### src/rtl/dot_product_sequencer.sv
// Sequential N-element dot product: operand vectors written via WR/Dir, one MAC per clock after Start.
// Build option: define DOT_SAT_EN to saturate Data_Out and raise Ovf instead of wrapping.
//
// state | meaning
// IDLE  | waiting for Start; writes accepted
// MAC   | accumulating Vector1[idx]*Vector2[idx]; writes rejected with Wr_Ign
// DONE  | publishing acc to Data_Out with a Done pulse; writes accepted
module dot_product_sequencer #(
  parameter  int DATA_W = 8,
  parameter  int N_ELEM = 4,
  parameter  int OUT_W  = 16,
  localparam int ADDR_W = $clog2(N_ELEM),
  localparam int ACC_W  = 2*DATA_W + $clog2(N_ELEM)
) (
  input  logic              CLK,
  input  logic              RST_N,
  input  logic [DATA_W-1:0] Data_In1,
  input  logic [DATA_W-1:0] Data_In2,
  input  logic [ADDR_W-1:0] Dir,
  input  logic              WR,
  input  logic              Start,
  output logic              Busy,
  output logic              Done,
  output logic              Wr_Ign,
  output logic              Ovf,
  output logic [OUT_W-1:0]  Data_Out
);

  typedef enum logic [1:0] {IDLE, MAC, DONE} state_t;

  localparam logic [ADDR_W-1:0] LAST_IDX = ADDR_W'(N_ELEM - 1);

  state_t              state, state_n;
  logic [ACC_W-1:0]    acc, acc_n;
  logic [ADDR_W-1:0]   idx, idx_n;
  logic [DATA_W-1:0]   vec1 [N_ELEM];
  logic [DATA_W-1:0]   vec2 [N_ELEM];
  logic [2*DATA_W-1:0] prod;
  logic [OUT_W-1:0]    result_n;
  logic [OUT_W-1:0]    data_out_q;
  logic                done_q;
  logic                wr_ign_q;
  logic                wr_en;

  assign prod  = {{DATA_W{1'b0}}, vec1[idx]} * {{DATA_W{1'b0}}, vec2[idx]};
  assign wr_en = WR && (state != MAC);

  always_comb begin
    state_n = state;
    acc_n   = acc;
    idx_n   = idx;
    case (state)
      IDLE: begin
        if (Start) begin
          state_n = MAC;
          acc_n   = '0;
          idx_n   = '0;
        end
      end
      MAC: begin
        acc_n = acc + {{(ACC_W-2*DATA_W){1'b0}}, prod};
        idx_n = idx + ADDR_W'(1);
        if (idx == LAST_IDX) state_n = DONE;
      end
      DONE:    state_n = IDLE;
      default: state_n = IDLE;
    endcase
  end

  always_ff @(posedge CLK) begin
    if (!RST_N) begin
      state      <= IDLE;
      acc        <= '0;
      idx        <= '0;
      data_out_q <= '0;
      done_q     <= 1'b0;
      wr_ign_q   <= 1'b0;
      for (int i = 0; i < N_ELEM; i++) begin
        vec1[i] <= '0;
        vec2[i] <= '0;
      end
    end else begin
      state    <= state_n;
      acc      <= acc_n;
      idx      <= idx_n;
      done_q   <= (state == DONE);
      wr_ign_q <= WR && (state == MAC);
      if (wr_en) begin
        vec1[Dir] <= Data_In1;
        vec2[Dir] <= Data_In2;
      end
      if (state == DONE) data_out_q <= result_n;
    end
  end

`ifdef DOT_SAT_EN
  logic sat;
  logic ovf_q;

  assign sat      = acc > ACC_W'({OUT_W{1'b1}});
  assign result_n = sat ? {OUT_W{1'b1}} : OUT_W'(acc);

  // Ovf is sticky only until the next published result
  always_ff @(posedge CLK) begin
    if (!RST_N)             ovf_q <= 1'b0;
    else if (state == DONE) ovf_q <= sat;
  end

  assign Ovf = ovf_q;
`else
  assign result_n = OUT_W'(acc);
  assign Ovf      = 1'b0;
`endif

  assign Busy     = (state != IDLE);
  assign Done     = done_q;
  assign Wr_Ign   = wr_ign_q;
  assign Data_Out = data_out_q;

endmodule

### config.mk
export PLATFORM = ihp-sg13g2
export DESIGN_NAME = dot_product_sequencer
export DESIGN_NICKNAME = d
export VERILOG_FILES = /design/src/rtl/dot_product_sequencer.sv
export SDC_FILE = /design/constraint.sdc
export NUM_CORES = 1
export LEC_CHECK = 0
export CAP_MARGIN = 40
export CELL_PAD_IN_SITES_DETAIL_PLACEMENT = 1
export CELL_PAD_IN_SITES_GLOBAL_PLACEMENT = 2
export CORE_MARGIN = 20
export CORE_UTILIZATION = 40
export CTS_BUF_LIST = sg13g2_buf_8
export DETAILED_ROUTE_END_ITERATION = 7
export DONT_BUFFER_PORTS = 1
export GPL_ROUTABILITY_DRIVEN = 0
export PLACE_DENSITY = 0.85
export SETUP_SLACK_MARGIN = 0.4
export SLEW_MARGIN = 30
export SYNTH_ARGS = -nofsm -noshare
export SYNTH_HDL_FRONTEND = slang
export SYNTH_SLANG_ARGS = --single-unit
export TNS_END_PERCENT = 30
### constraint.sdc
create_clock -name CLK -period 3.6 [get_ports CLK]
set_input_delay 0.18 -clock CLK [delete_from_list [all_inputs] [get_ports CLK]]
set_output_delay 0.18 -clock CLK [all_outputs]
set_load 0.05 [all_outputs]
### ihp-sg13g2_excerpts/config.mk
# From ihp-sg13g2/config.mk (excerpt)
# The design's config.mk overrides what is set with ?=.
export DONT_USE_CELLS += \
sg13g2_lgcp_1 \
sg13g2_sighold \
sg13g2_slgcp_1 \
sg13g2_dfrbp_2
export CORE_MARGIN ?= 17.5
export PLACE_DENSITY ?= 0.65
export MIN_ROUTING_LAYER    ?= Metal2
export MAX_ROUTING_LAYER    ?= Metal5
### ihp-sg13g2_excerpts/tech.lef
# From ihp-sg13g2/lef/sg13g2_tech.lef (excerpt)
LAYER Metal2
  TYPE ROUTING ;
  DIRECTION VERTICAL ;
  PITCH 0.48 ;
  WIDTH 0.20 ;
END Metal2
LAYER Metal3
  TYPE ROUTING ;
  DIRECTION HORIZONTAL ;
  PITCH 0.42 ;
  WIDTH 0.20 ;
END Metal3
LAYER Metal4
  TYPE ROUTING ;
  DIRECTION VERTICAL ;
  PITCH 0.48 ;
  WIDTH 0.20 ;
END Metal4
LAYER Metal5
  TYPE ROUTING ;
  DIRECTION HORIZONTAL ;
  PITCH 0.42 ;
  WIDTH 0.20 ;
END Metal5
# From ihp-sg13g2/lef/sg13g2_stdcell.lef (excerpt)
SITE CoreSite
  CLASS CORE ;
  SIZE 0.48 BY 3.78 ;
END CoreSite
### ihp-sg13g2_excerpts/setRC.tcl
# From ihp-sg13g2/setRC.tcl (excerpt)
# Resistance in kohm and capacitance in pF, per um of wire. Final timing uses extracted values instead.
set_layer_rc -layer Metal2 -resistance 2.53519E-03 -capacitance 1.69121E-04
set_layer_rc -layer Metal3 -resistance 1.54329E-03 -capacitance 1.82832E-04
set_layer_rc -layer Metal4 -resistance 6.31424E-04 -capacitance 1.66454E-04
set_layer_rc -layer Metal5 -resistance 6.84051E-04 -capacitance 8.57431E-05
set_wire_rc -signal -resistance 2.07259E-03 -capacitance 1.73072E-04
set_wire_rc -clock -resistance 2.48603E-03 -capacitance 1.44812E-04
### ihp-sg13g2_excerpts/cells.lib
/* Excerpt of the cell library that the flow read, with its values unchanged. It holds, for a
   selection of cell families, the type with the most instances after synthesis of the first run. It
   also covers part of the worst setup path after synthesis of the first run. Delay tables are given
   for some arcs of that path. Of an arc's conditions, only those that set its delay on the path are
   kept. Other cells, attributes and tables are omitted. */
/* ihp-sg13g2/lib/sg13g2_stdcell_typ_1p20V_25C.lib */
library (sg13g2_stdcell_typ_1p20V_25C) {
  delay_model : table_lookup;
  capacitive_load_unit (1,pf);
  leakage_power_unit : "1pW";
  time_unit : "1ns";
  voltage_unit : "1V";
  nom_temperature : 25;
  nom_voltage : 1.2;
  operating_conditions (sg13g2_stdcell_typ_1p20V_25C) {
    process : 1;
    temperature : 25;
    voltage : 1.2;
  }
  lu_table_template (TIMING_DELAY_7x7ds1) {
    variable_1 : input_net_transition;
    variable_2 : total_output_net_capacitance;
  }
  cell (sg13g2_a221oi_1) {
    area : 14.5152;
    pin (Y) {
      direction : "output";
      function : "!((A1*A2)+(B1*B2)+C1)";
      timing () {
        related_pin : "A1";
        timing_sense : negative_unate;
        timing_type : combinational;
        when : "(A2 * !B1 * !B2 * !C1)";
        cell_fall (TIMING_DELAY_7x7ds1) {
          index_1 ("0.0186, 0.0966, 0.174, 0.3294, 0.6408, 1.263, 2.5074");
          index_2 ("0.001, 0.0234, 0.039, 0.0648, 0.108, 0.18, 0.3");
          values ( \
            "0.0513112, 0.151401, 0.216943, 0.323935, 0.502083, 0.797444, 1.28912", \
            "0.0874307, 0.193523, 0.25923, 0.36619, 0.54412, 0.839857, 1.33134", \
            "0.111719, 0.232021, 0.300224, 0.408135, 0.586031, 0.881494, 1.37388", \
            "0.147314, 0.294523, 0.372509, 0.488092, 0.669152, 0.964636, 1.45568", \
            "0.197578, 0.389442, 0.485829, 0.623048, 0.824796, 1.13196, 1.62447", \
            "0.264848, 0.524419, 0.650969, 0.827479, 1.07415, 1.42764, 1.95458", \
            "0.351872, 0.70733, 0.880998, 1.11602, 1.44133, 1.88687, 2.51316" \
          );
        }
      }
    }
    pin (A1) {
      direction : "input";
      capacitance : 0.00296655;
      rise_capacitance : 0.00294125;
      fall_capacitance : 0.00299185;
    }
    pin (A2) {
      direction : "input";
      capacitance : 0.00300247;
      rise_capacitance : 0.00305076;
      fall_capacitance : 0.00295419;
    }
    pin (B1) {
      direction : "input";
      capacitance : 0.00292453;
      rise_capacitance : 0.00291621;
      fall_capacitance : 0.00293285;
    }
    pin (B2) {
      direction : "input";
      capacitance : 0.00302059;
      rise_capacitance : 0.00308525;
      fall_capacitance : 0.00295594;
    }
    pin (C1) {
      direction : "input";
      capacitance : 0.0028559;
      rise_capacitance : 0.00293337;
      fall_capacitance : 0.00277843;
    }
  }
  cell (sg13g2_dfrbpq_1) {
    area : 48.9888;
    cell_leakage_power : 510.516;
    pin (Q) {
      direction : "output";
      function : "IQ";
      timing () {
        related_pin : "CLK";
        timing_sense : non_unate;
        timing_type : rising_edge;
        cell_rise (TIMING_DELAY_7x7ds1) {
          index_1 ("0.0186, 0.0966, 0.174, 0.3294, 0.6408, 1.263, 2.5074");
          index_2 ("0.001, 0.0234, 0.039, 0.0648, 0.108, 0.18, 0.3");
          values ( \
            "0.156312, 0.221556, 0.264872, 0.336742, 0.456284, 0.655461, 0.98727", \
            "0.193883, 0.259702, 0.303134, 0.374646, 0.494267, 0.693571, 1.02603", \
            "0.219552, 0.28525, 0.328671, 0.400172, 0.519756, 0.718981, 1.05283", \
            "0.258003, 0.323679, 0.367198, 0.438686, 0.558207, 0.75734, 1.0894", \
            "0.313349, 0.378983, 0.422406, 0.494019, 0.613563, 0.812697, 1.14462", \
            "0.389671, 0.455303, 0.498808, 0.570266, 0.689911, 0.889149, 1.22102", \
            "0.492522, 0.55849, 0.601935, 0.673454, 0.793027, 0.992345, 1.32417" \
          );
        }
      }
    }
    pin (CLK) {
      direction : "input";
      capacitance : 0.00276968;
      rise_capacitance : 0.00296935;
      fall_capacitance : 0.00253673;
    }
    pin (D) {
      direction : "input";
      capacitance : 0.00141962;
      rise_capacitance : 0.00140953;
      fall_capacitance : 0.00142972;
    }
    pin (RESET_B) {
      direction : "input";
      capacitance : 0.00508666;
      rise_capacitance : 0.00509659;
      fall_capacitance : 0.00507838;
    }
    ff (IQ,IQN) {
      clear : "RESET_B'";
      clocked_on : "CLK";
      next_state : "D";
    }
  }
  cell (sg13g2_nand2_1) {
    area : 7.2576;
    cell_leakage_power : 81.2456;
    pin (Y) {
      direction : "output";
      function : "!(A*B)";
    }
    pin (A) {
      direction : "input";
      capacitance : 0.00288593;
      rise_capacitance : 0.00292764;
      fall_capacitance : 0.00284422;
    }
    pin (B) {
      direction : "input";
      capacitance : 0.00297812;
      rise_capacitance : 0.00309603;
      fall_capacitance : 0.0028602;
    }
  }
  cell (sg13g2_o21ai_1) {
    area : 9.072;
    cell_leakage_power : 126.64;
    pin (Y) {
      direction : "output";
      function : "!((A1+A2)*B1)";
    }
    pin (A1) {
      direction : "input";
      capacitance : 0.00337155;
      rise_capacitance : 0.00346418;
      fall_capacitance : 0.00327892;
    }
    pin (A2) {
      direction : "input";
      capacitance : 0.0033406;
      rise_capacitance : 0.00352754;
      fall_capacitance : 0.00315366;
    }
    pin (B1) {
      direction : "input";
      capacitance : 0.00320963;
      rise_capacitance : 0.00329962;
      fall_capacitance : 0.00311964;
    }
  }
  cell (sg13g2_xnor2_1) {
    area : 14.5152;
    pin (Y) {
      direction : "output";
      function : "!(A^B)";
      timing () {
        related_pin : "B";
        timing_sense : positive_unate;
        timing_type : combinational;
        when : "A";
        cell_rise (TIMING_DELAY_7x7ds1) {
          index_1 ("0.0186, 0.0966, 0.174, 0.3294, 0.6408, 1.263, 2.5074");
          index_2 ("0.001, 0.0234, 0.039, 0.0648, 0.108, 0.18, 0.3");
          values ( \
            "0.0680719, 0.134896, 0.177704, 0.248856, 0.36832, 0.567506, 0.899342", \
            "0.100331, 0.168662, 0.211868, 0.283028, 0.402285, 0.601294, 0.933372", \
            "0.121679, 0.190904, 0.234317, 0.305513, 0.424818, 0.623668, 0.955764", \
            "0.151833, 0.223555, 0.266759, 0.337825, 0.457747, 0.656362, 0.988317", \
            "0.193827, 0.272249, 0.315637, 0.386263, 0.505466, 0.704191, 1.03646", \
            "0.248798, 0.339586, 0.384086, 0.45566, 0.573466, 0.77121, 1.1025", \
            "0.320612, 0.432492, 0.480335, 0.552726, 0.672576, 0.87284, 1.20327" \
          );
        }
      }
      timing () {
        related_pin : "B";
        timing_sense : non_unate;
        timing_type : combinational;
        cell_rise (TIMING_DELAY_7x7ds1) {
          index_1 ("0.0186, 0.0966, 0.174, 0.3294, 0.6408, 1.263, 2.5074");
          index_2 ("0.001, 0.0234, 0.039, 0.0648, 0.108, 0.18, 0.3");
          values ( \
            "0.04714, 0.18021, 0.270233, 0.418857, 0.667403, 1.08137, 1.77114", \
            "0.0754391, 0.216223, 0.306536, 0.455278, 0.70431, 1.11826, 1.80917", \
            "0.0931871, 0.250497, 0.341779, 0.490536, 0.739384, 1.15429, 1.84316", \
            "0.117208, 0.310498, 0.410206, 0.56315, 0.812356, 1.22616, 1.91621", \
            "0.149833, 0.402467, 0.524303, 0.697577, 0.959387, 1.37655, 2.06584", \
            "0.191337, 0.52849, 0.685582, 0.903255, 1.20989, 1.66133, 2.36013", \
            "0.243792, 0.692733, 0.905899, 1.19166, 1.58563, 2.13011, 2.91259" \
          );
        }
      }
    }
    pin (A) {
      direction : "input";
      capacitance : 0.00562179;
      rise_capacitance : 0.00565498;
      fall_capacitance : 0.0055886;
    }
    pin (B) {
      direction : "input";
      capacitance : 0.00508831;
      rise_capacitance : 0.00510961;
      fall_capacitance : 0.00506701;
    }
  }
}
# Use of the excerpt's cells after synthesis of the first run
# synth_cell_usage
cell_type	n	area_um2
nand2_1	247	1792.6
o21ai_1	129	1170.3
dfrbpq_1	104	5094.8
xnor2_1	96	1393.5
a221oi_1	11	159.7
types not in the excerpt (34)	457	4996.2
all cells	1044	14607.1

# Slew, load and delay along the worst setup path after synthesis of the first run
# No wires, ideal clock.
# synth_path_start
kind	register -> register
launch_clk_at_ns	0.0000
# synth_path_arcs
cell_type	pins	edge_in_out	in_slew_ns	fanout	output_load_pF	arc_delay_ns
dfrbpq_1	CLK->Q	rise->rise	0.0000	1	0.0173	0.1948
buf_16	A->X	rise->rise	0.0798	7	0.0763	0.1006
buf_16	A->X	rise->rise	0.0353	10	0.0983	0.0834
mux4_1	S0->X	rise->fall	0.0388	3	0.0141	0.2525
buf_8	A->X	fall->fall	0.0726	10	0.0314	0.0996
nand2_2	B->Y	fall->rise	0.0290	1	0.0051	0.0340
xnor2_1	B->Y	rise->rise	0.0257	1	0.0051	0.0833
xnor2_1	B->Y	rise->rise	0.0745	5	0.0179	0.1722
xor2_1	A->X	rise->rise	0.1789	1	0.0056	0.1623
xnor2_1	A->Y	rise->fall	0.0876	4	0.0147	0.1366
a221oi_1	B2->Y	fall->rise	0.1076	3	0.0084	0.2060
or3_1	C->X	rise->rise	0.1764	2	0.0062	0.1318
a221oi_1	A2->Y	rise->fall	0.0412	1	0.0030	0.0737
a221oi_1	B2->Y	fall->rise	0.0852	1	0.0029	0.1495
a221oi_1	A1->Y	rise->fall	0.1093	2	0.0053	0.1124
o21ai_1	B1->Y	fall->rise	0.0916	1	0.0039	0.0607
buf_4	A->X	rise->rise	0.0810	8	0.0274	0.1261
o21ai_1	A1->Y	rise->fall	0.0464	1	0.0025	0.0623
or4_2	B->X	fall->fall	0.0379	3	0.0144	0.2642
a21oi_2	A2->Y	fall->rise	0.0714	2	0.0114	0.1011
a21oi_2	A1->Y	rise->fall	0.0765	1	0.0057	0.0676
xor2_1	A->X	fall->rise	0.0479	2	0.0061	0.0998
and4_1	D->X	rise->rise	0.0803	1	0.0027	0.1681
a21o_1	B1->X	rise->rise	0.0389	1	0.0014	0.0630
# synth_path_end
t_arrival_ns	3.0056
required_ns	3.4834
slack_ns	0.4778

==> impl_metrics.py, run 1 <==
metrics = {
    "status": {
        "status": "complete, but fails checks",
        "violations": "max-fanout violations, negative setup slack",
    },
    "clock_network": {
        "cts-buffers-inserted": 17,
        "cts_buffer_depth": 2,
        "cts-htree-levels": 4,
        "clk_latency_ns": 0.24,
        "cts_root_buffer": "buf_8",
        "clk_pin_slew_ns": 0.04,
        "cts_tree": "built",
        "cts_sinks": 104,
    },
    "synth": {
        "synth_area_per_cell_um2": 14.0,
        "yosysSeqAreaShare_pct": 34.9,
        "netlist_instances": 1044,
        "yosys-top-cells-count": "nand2_1 (247), o21ai_1 (129), dfrbpq_1 (104)",
        "netlist-cell-type-count": 39,
        "syn_area_um2": 14600,
        "yosys.area.top_type": "dfrbpq_1",
        "yosysTopAreaCellShare_pct": 34.9,
        "synth_ff_type": "dfrbpq_1",
        "synthTopCellsByArea": "dfrbpq_1 (35%), nand2_1 (12%), xnor2_1 (9.5%)",
        "synth_warnings": 1,
        "ys_seq_elements": 104,
        "synthMostInstantiatedCell": "nand2_1",
    },
    "critical_path": {
        "crit_required_ns": 3.71,
        "r2r.worst_path.cells": 38,
        "crit_arrival_ns": 3.78,
        "cpPeakStageDelay_ns": 0.26,
        "r2r-end": "acc[4]",
        "critical_path.slowest_cell": "mux4_1",
        "critPathTopFamily": "buffers and inverters",
        "worstSetupPathType": "flip-flop to flip-flop",
        "r2r_setup_slack_ns": -0.07,
        "end_kind": "flip-flop",
        "cp.buffers_inverters": 31,
        "startpoint_type": "flip-flop",
        "cpMostUsedCell": "buf_2",
        "worstPathMaxFanout": 8,
    },
    "sta": {
        "rsz0062_at_grt": "yes",
        "max_freq_mhz": 272,
        "finalCritPeriodShare_pct": 102,
        "hold_viol": 0,
        "tightest_slew_ns": 0.460,
        "fanout_violations": 1,
        "fin_skew_ns": 0.00719,
        "setup_ws_ns": -0.0729,
        "slew_headroom_pct": 81.7,
        "period_minus_slack_ns": 3.67,
        "setup_viol": 1,
        "finalMaxSlewViolations": 0,
    },
    "route": {
        "routed_wl_um": 34400,
        "avgRoutedWirePerCell_um": 25.9,
        "viasPerCell": 5.87,
        "drc_errors": 0,
        "vias": 7819,
        "drtAntennaViolNets": 0,
        "dr.first_iter.drc_count": 358,
        "first_pass_iters": 5,
    },
    "floorplanning": {
        "core_area_um2": 35300,
        "dieArea_um2": 53400,
        "die_y_um": 231,
        "die_w_um": 231,
        "start_util_pct": 41.4,
        "row_count": 49,
        "n_tap_cell": 0,
        "ioPinCount": 42,
    },
    "final_layout": {
        "drive_gt1_share_pct": 8.33,
        "nFillCells": 2604,
        "antenna_cells": 0,
        "syn_to_final_growth_pct": 18.2,
        "fin_nets": 1348,
        "final_util_pct": 48.9,
    },
    "job": {
        "maxCapViolations": 0,
    },
    "power_and_ir_drop": {
        "power_frac_seq_pct": 65.4,
        "p_per_area_nw_per_um2": 143,
        "p_leak_uw": 1.06,
        "power_switching_uw": 429,
        "p_int_uw": 2030,
        "switching_share_pct": 17.4,
        "combPwrFrac_pct": 7.4,
        "ir_drop_mv": 4.20,
        "clkPwrFrac_pct": 27.2,
    },
    "hold_path": {
        "whs_path_depth": 2,
        "min_to": "vec1[1][0]",
        "hp-class": "input port to flip-flop",
        "min_from": "Data_In1[0]",
    },
    "global_routing": {
        "grt_overflow_total": 0,
        "grt_pass1_wl_um": 51400,
        "antenna_found_initial": 0,
        "grt_max_degree": 63,
        "grt.total_usage_pct": 8.09,
        "grt_pass1_vias": 7852,
    },
    "placement": {
        "place_ws_ns": -0.0115,
        "port-buffer-count": 0,
        "dp_hpwl_um": 23500,
    },
}
-- per-stage QoR --
step                      power, µW  TNS, ns  hold WS [ns]  cells  cell area [µm²]
after detailed placement       1770  -0.0115         0.277   1140            15100
after global placement         1770        0         0.270   1140            15100
after global routing           2550    -1.22       0.00937   1332            17300
after floorplan                1750        0         0.262   1147            15400
final                          2460  -0.0729        0.0376   1332            17300
after CTS                      2460        0       0.00768   1278            16600
-- cells by family (layout without fill, tap and decap cells) --
family | count (synthesis) | count (layout) | share of synthesized area (%)
simple gates | 454 | 454 | 25.1
compound gates | 224 | 224 | 15.2
xor+xnor | 123 | 123 | 12.2
buf+inv | 109 | 294 | 6.88
flops | 104 | 104 | 34.9
mux | 28 | 28 | 5.66
other cells | 2 | 105 | 0.0994
-- worst register-to-register path, delay by kind of cell, from the launching register on --
family | cells | stage delay [ns]
buffers and inverters | 31 | 2.32
AO/OA/AOI/OAI | 1 | 0.10
XOR/XNOR | 3 | 0.36
multiplexers | 1 | 0.26
flip-flops | 1 | 0.22
AND/OR/NAND/NOR | 2 | 0.27
-- what timing repair did --
action                     in CTS  in global routing
hold endpoints to repair        0                 37
pin swaps                      47                 28
setup endpoints to repair       6                  9
setup buffers                 113                 38
gates resized for setup        30                 42
cloned                          0                  0
hold buffers                    0                 16
-- placed cells by master (no fill, tap or decap), types with 16 or more instances in the layout --
cell type / synthesis / routed
buf_2: 4 / 37
xnor2_1: 96 / 96
xor2_1: 27 / 27
buf_1: 55 / 169
a21o_1: 19 / 19
nand2_1: 247 / 241
mux4_1: 16 / 16
dfrbpq_1: 104 / 102
tiehi: 1 / 104
a22oi_1: 17 / 17
buf_8: 7 / 27
nand2b_1: 17 / 17
dlygate4sd3_1: 0 / 16
a21oi_1: 43 / 43
o21ai_1: 129 / 129
nand3_1: 16 / 16
inv_1: 31 / 37
and2_1: 28 / 27
nor2_1: 68 / 60
-- how the worst max path moves through the flow --
stage	endpoint	slack (ns)	cells after the start
2_1_floorplan	acc[15]	0.48	23
3_3_place_gp	acc[15]	0.05	21
3_5_place_dp	acc[15]	-0.01	21
4_1_cts	acc[15]	0.25	21
5_1_grt	acc[8]	-0.32	32
6_report	acc[4]	-0.07	38
-- power by group through the flow --
stage / combinational [µW] / clock [µW] / sequential (µW)
global placement: 138 / 0 / 1630
floorplan: 127 / 0 / 1620
global route: 201 / 734 / 1610
finish: 182 / 669 / 1610
detailed placement: 141 / 0 / 1630
CTS: 156 / 690 / 1610
-- state kept, by name, summed over array words and instances, names as in the netlist, named ones only --
register and cells:
vec1 32, vec2 32, Data_Out 16, acc 16, idx 2, state 2, Done 1, Wr_Ign 1
-- routing by layer --
metal	vias up	track usage, %	wire length [µm]
Metal3	174	12.5	14000
Metal2	3613	20.7	19400
Metal1	4030	-	-
Metal5	-	0	7
Metal4	2	0	1070
-- cell type report --
type	instances	area [µm²]	share of cell area, %
tie	105	762	4.41
sequential	104	5100	29.5
clock buffer	17	401	2.32
multi-input combinational	829	8580	49.7
clock inverter	8	43.5	0.252
timing repair buffer	238	2210	12.8
inverter	31	172	0.998
Power figures use the tool's default switching activity.
==> run 2: changes to the inputs <==
--- a/config.mk
+++ b/config.mk
@@ -9,12 +9,12 @@
 export CELL_PAD_IN_SITES_DETAIL_PLACEMENT = 1
 export CELL_PAD_IN_SITES_GLOBAL_PLACEMENT = 2
 export CORE_MARGIN = 20
-export CORE_UTILIZATION = 40
+export CORE_UTILIZATION = 43
 export CTS_BUF_LIST = sg13g2_buf_8
 export DETAILED_ROUTE_END_ITERATION = 7
 export DONT_BUFFER_PORTS = 1
 export GPL_ROUTABILITY_DRIVEN = 0
-export PLACE_DENSITY = 0.85
+export PLACE_DENSITY = 0.9
 export SETUP_SLACK_MARGIN = 0.4
 export SLEW_MARGIN = 30
 export SYNTH_ARGS = -nofsm -noshare
==> run 2 against run 1 <==
Net effect:
- the run still ends with max-fanout violations, negative setup slack unresolved
- utilization up 0.96 points
- combinational power fell by 9%
- clock skew is essentially flat
- count of clock-buffer cells in the layout unchanged
- flip-flop and latch count unchanged
==> impl_metrics.py, run 2 (synthesis results as in run 1) <==
metrics = {
    "power_and_ir_drop": {
        "p_per_area_nw_per_um2": 147,
        "ir_drop_mv": 3.71,
        "switching_share_pct": 17.2,
        "p_int_uw": 2020,
        "clkPwrFrac_pct": 27.2,
        "combPwrFrac_pct": 6.8,
        "power_frac_seq_pct": 66.0,
        "power_switching_uw": 419,
        "p_leak_uw": 0.980,
    },
    "sta": {
        "fin_setup_tns_ns": -0.0807,
        "finalMaxSlewViolations": 0,
        "setup_viol": 1,
        "tightest_slew_ns": 0.444,
        "rsz0062_at_grt": "yes",
        "setup_ws_ns": -0.0807,
        "finalCritPeriodShare_pct": 102,
        "period_minus_slack_ns": 3.68,
        "fanout_violations": 1,
        "hold_viol": 0,
        "slew_headroom_pct": 82.3,
        "fin_skew_ns": 0.00694,
        "max_freq_mhz": 272,
    },
    "status": {
        "status": "complete, but fails checks",
        "violations": "max-fanout violations, negative setup slack",
    },
    "critical_path": {
        "r2r-end": "acc[5]",
        "r2r_setup_slack_ns": -0.08,
        "critPathTopFamily": "buffers and inverters",
        "cp.buffers_inverters": 24,
        "r2r.worst_path.cells": 34,
        "worstSetupPathType": "flip-flop to flip-flop",
        "worstSetupEndpoint": "acc[5]",
        "crit_required_ns": 3.72,
        "startpoint_type": "flip-flop",
        "critical_path.slowest_cell": "mux4_1",
        "crit_cells": 34,
        "cpPeakStageDelay_ns": 0.27,
        "crit_arrival_ns": 3.80,
        "end_kind": "flip-flop",
        "worstPathMaxFanout": 8,
    },
    "job": {
        "maxCapViolations": 0,
    },
    "hold_path": {
        "hp-class": "input port to flip-flop",
        "min_from": "Data_In1[1]",
    },
    "floorplanning": {
        "row_count": 48,
        "die_w_um": 224,
        "core_area_um2": 33400,
        "dieArea_um2": 50300,
        "die_y_um": 224,
        "n_tap_cell": 0,
        "start_util_pct": 43.8,
        "ioPinCount": 42,
    },
    "route": {
        "routed_wl_um": 31900,
        "drtAntennaViolNets": 0,
        "dr.first_iter.drc_count": 312,
        "drc_errors": 0,
        "first_pass_iters": 5,
        "vias": 7472,
        "avgRoutedWirePerCell_um": 25.1,
        "dr_wl_metal4_um": 1050,
        "wl_metal2_um": 17700,
        "viasPerCell": 5.87,
        "route.metal3.wl_um": 13100,
    },
    "final_layout": {
        "nFillCells": 2437,
        "reg.largest.list": "vec1: 32 flops, vec2: 32 flops",
        "finish.instance_area_um2": 16600,
        "syn_to_final_growth_pct": 13.9,
        "antenna_cells": 0,
        "drive_gt1_share_pct": 6.83,
        "fin_nets": 1289,
        "final_cell_mix": "nand2_1 (241), buf_1 (140), o21ai_1 (129)",
        "final_common_cell": "nand2_1",
    },
    "placement": {
        "dpl_cell_area_um2": 15100,
        "dp_hpwl_um": 23300,
        "port-buffer-count": 0,
        "place_ws_ns": 0.0322,
    },
    "clock_network": {
        "cts_tree": "built",
        "clk_latency_ns": 0.24,
        "cts_buffer_depth": 2,
        "cts-htree-levels": 4,
        "clk_pin_slew_ns": 0.04,
        "cts-buffers-inserted": 17,
        "cts_sinks": 104,
        "cts_root_buffer": "buf_8",
    },
    "global_routing": {
        "antenna_found_initial": 0,
        "grt_overflow_total": 0,
        "grt_pass1_wl_um": 49400,
        "grt_max_degree": 63,
        "grt_pass1_vias": 7577,
        "grt.total_usage_pct": 8.26,
    },
}
run 2: cell types whose count changed in the layout (fill, tap and decap cells not counted), sizes merged:
cell | before | now
buf | 239 | 196
dlygate4sd3 | 16 | 0
run 2: worst min path at each step:
stage / end / slack [ns] / cells past startpoint
final: vec1[1][1] / 0.03 / 2
after global routing: vec2[0][0] / 0.004 / 2
after CTS: vec2[1][1] / 0.02 / 2
after detailed placement: vec1[3][6] / 0.28 / 2
after global placement: vec1[3][1] / 0.27 / 2
after floorplan: vec1[3][0] / 0.26 / 2
run 2: cell type report:
type	count	area, µm²	share of cell area [%]
Multi-Input combinational cell	829	8540	51.3
Sequential cell	104	5100	30.6
Timing Repair Buffer	179	1620	9.75
Tie cell	105	762	4.58
Clock buffer	17	401	2.41
Inverter	31	169	1.01
Clock inverter	8	43.5	0.262
run 2: layer usage:
| metal | vias up | global-route usage [%] | part of all wire [%] |
|---|---|---|---|
| Metal2 | 3403 | 21.4 | 56 |
| Metal4 | 0 | 0.278 | 3.3 |
| Metal3 | 158 | 12.4 | 41 |
| Metal5 | - | 0 | 0 |
| Metal1 | 3911 | - | - |
run 2: timing repair:
| action | CTS | global route |
|---|---|---|
| pin swaps | 34 | 17 |
| resized for setup | 20 | 36 |
| endpoints found under the setup margin | 6 | 8 |
| hold buffers | 0 | 0 |
| setup buffers | 86 | 21 |
run 2: power by group through the flow:
stage	Clock [µW]	Combinational (µW)	Sequential, µW
floorplan	0	127	1620
global placement	0	135	1630
detailed placement	0	138	1630
CTS	680	149	1610
global route	727	181	1610
finish	666	165	1610
run 2: through the flow:
stage	hold slack, ns	std cells	power, µW	utilization (%)
after floorplan	0.262	1147	1750	-
after global placement	0.271	1141	1760	45.2
after detailed placement	0.278	1141	1770	45.2
after CTS	0.0154	1252	2440	48.7
after global routing	0.00434	1273	2520	49.9
final	0.0321	1273	2440	49.9
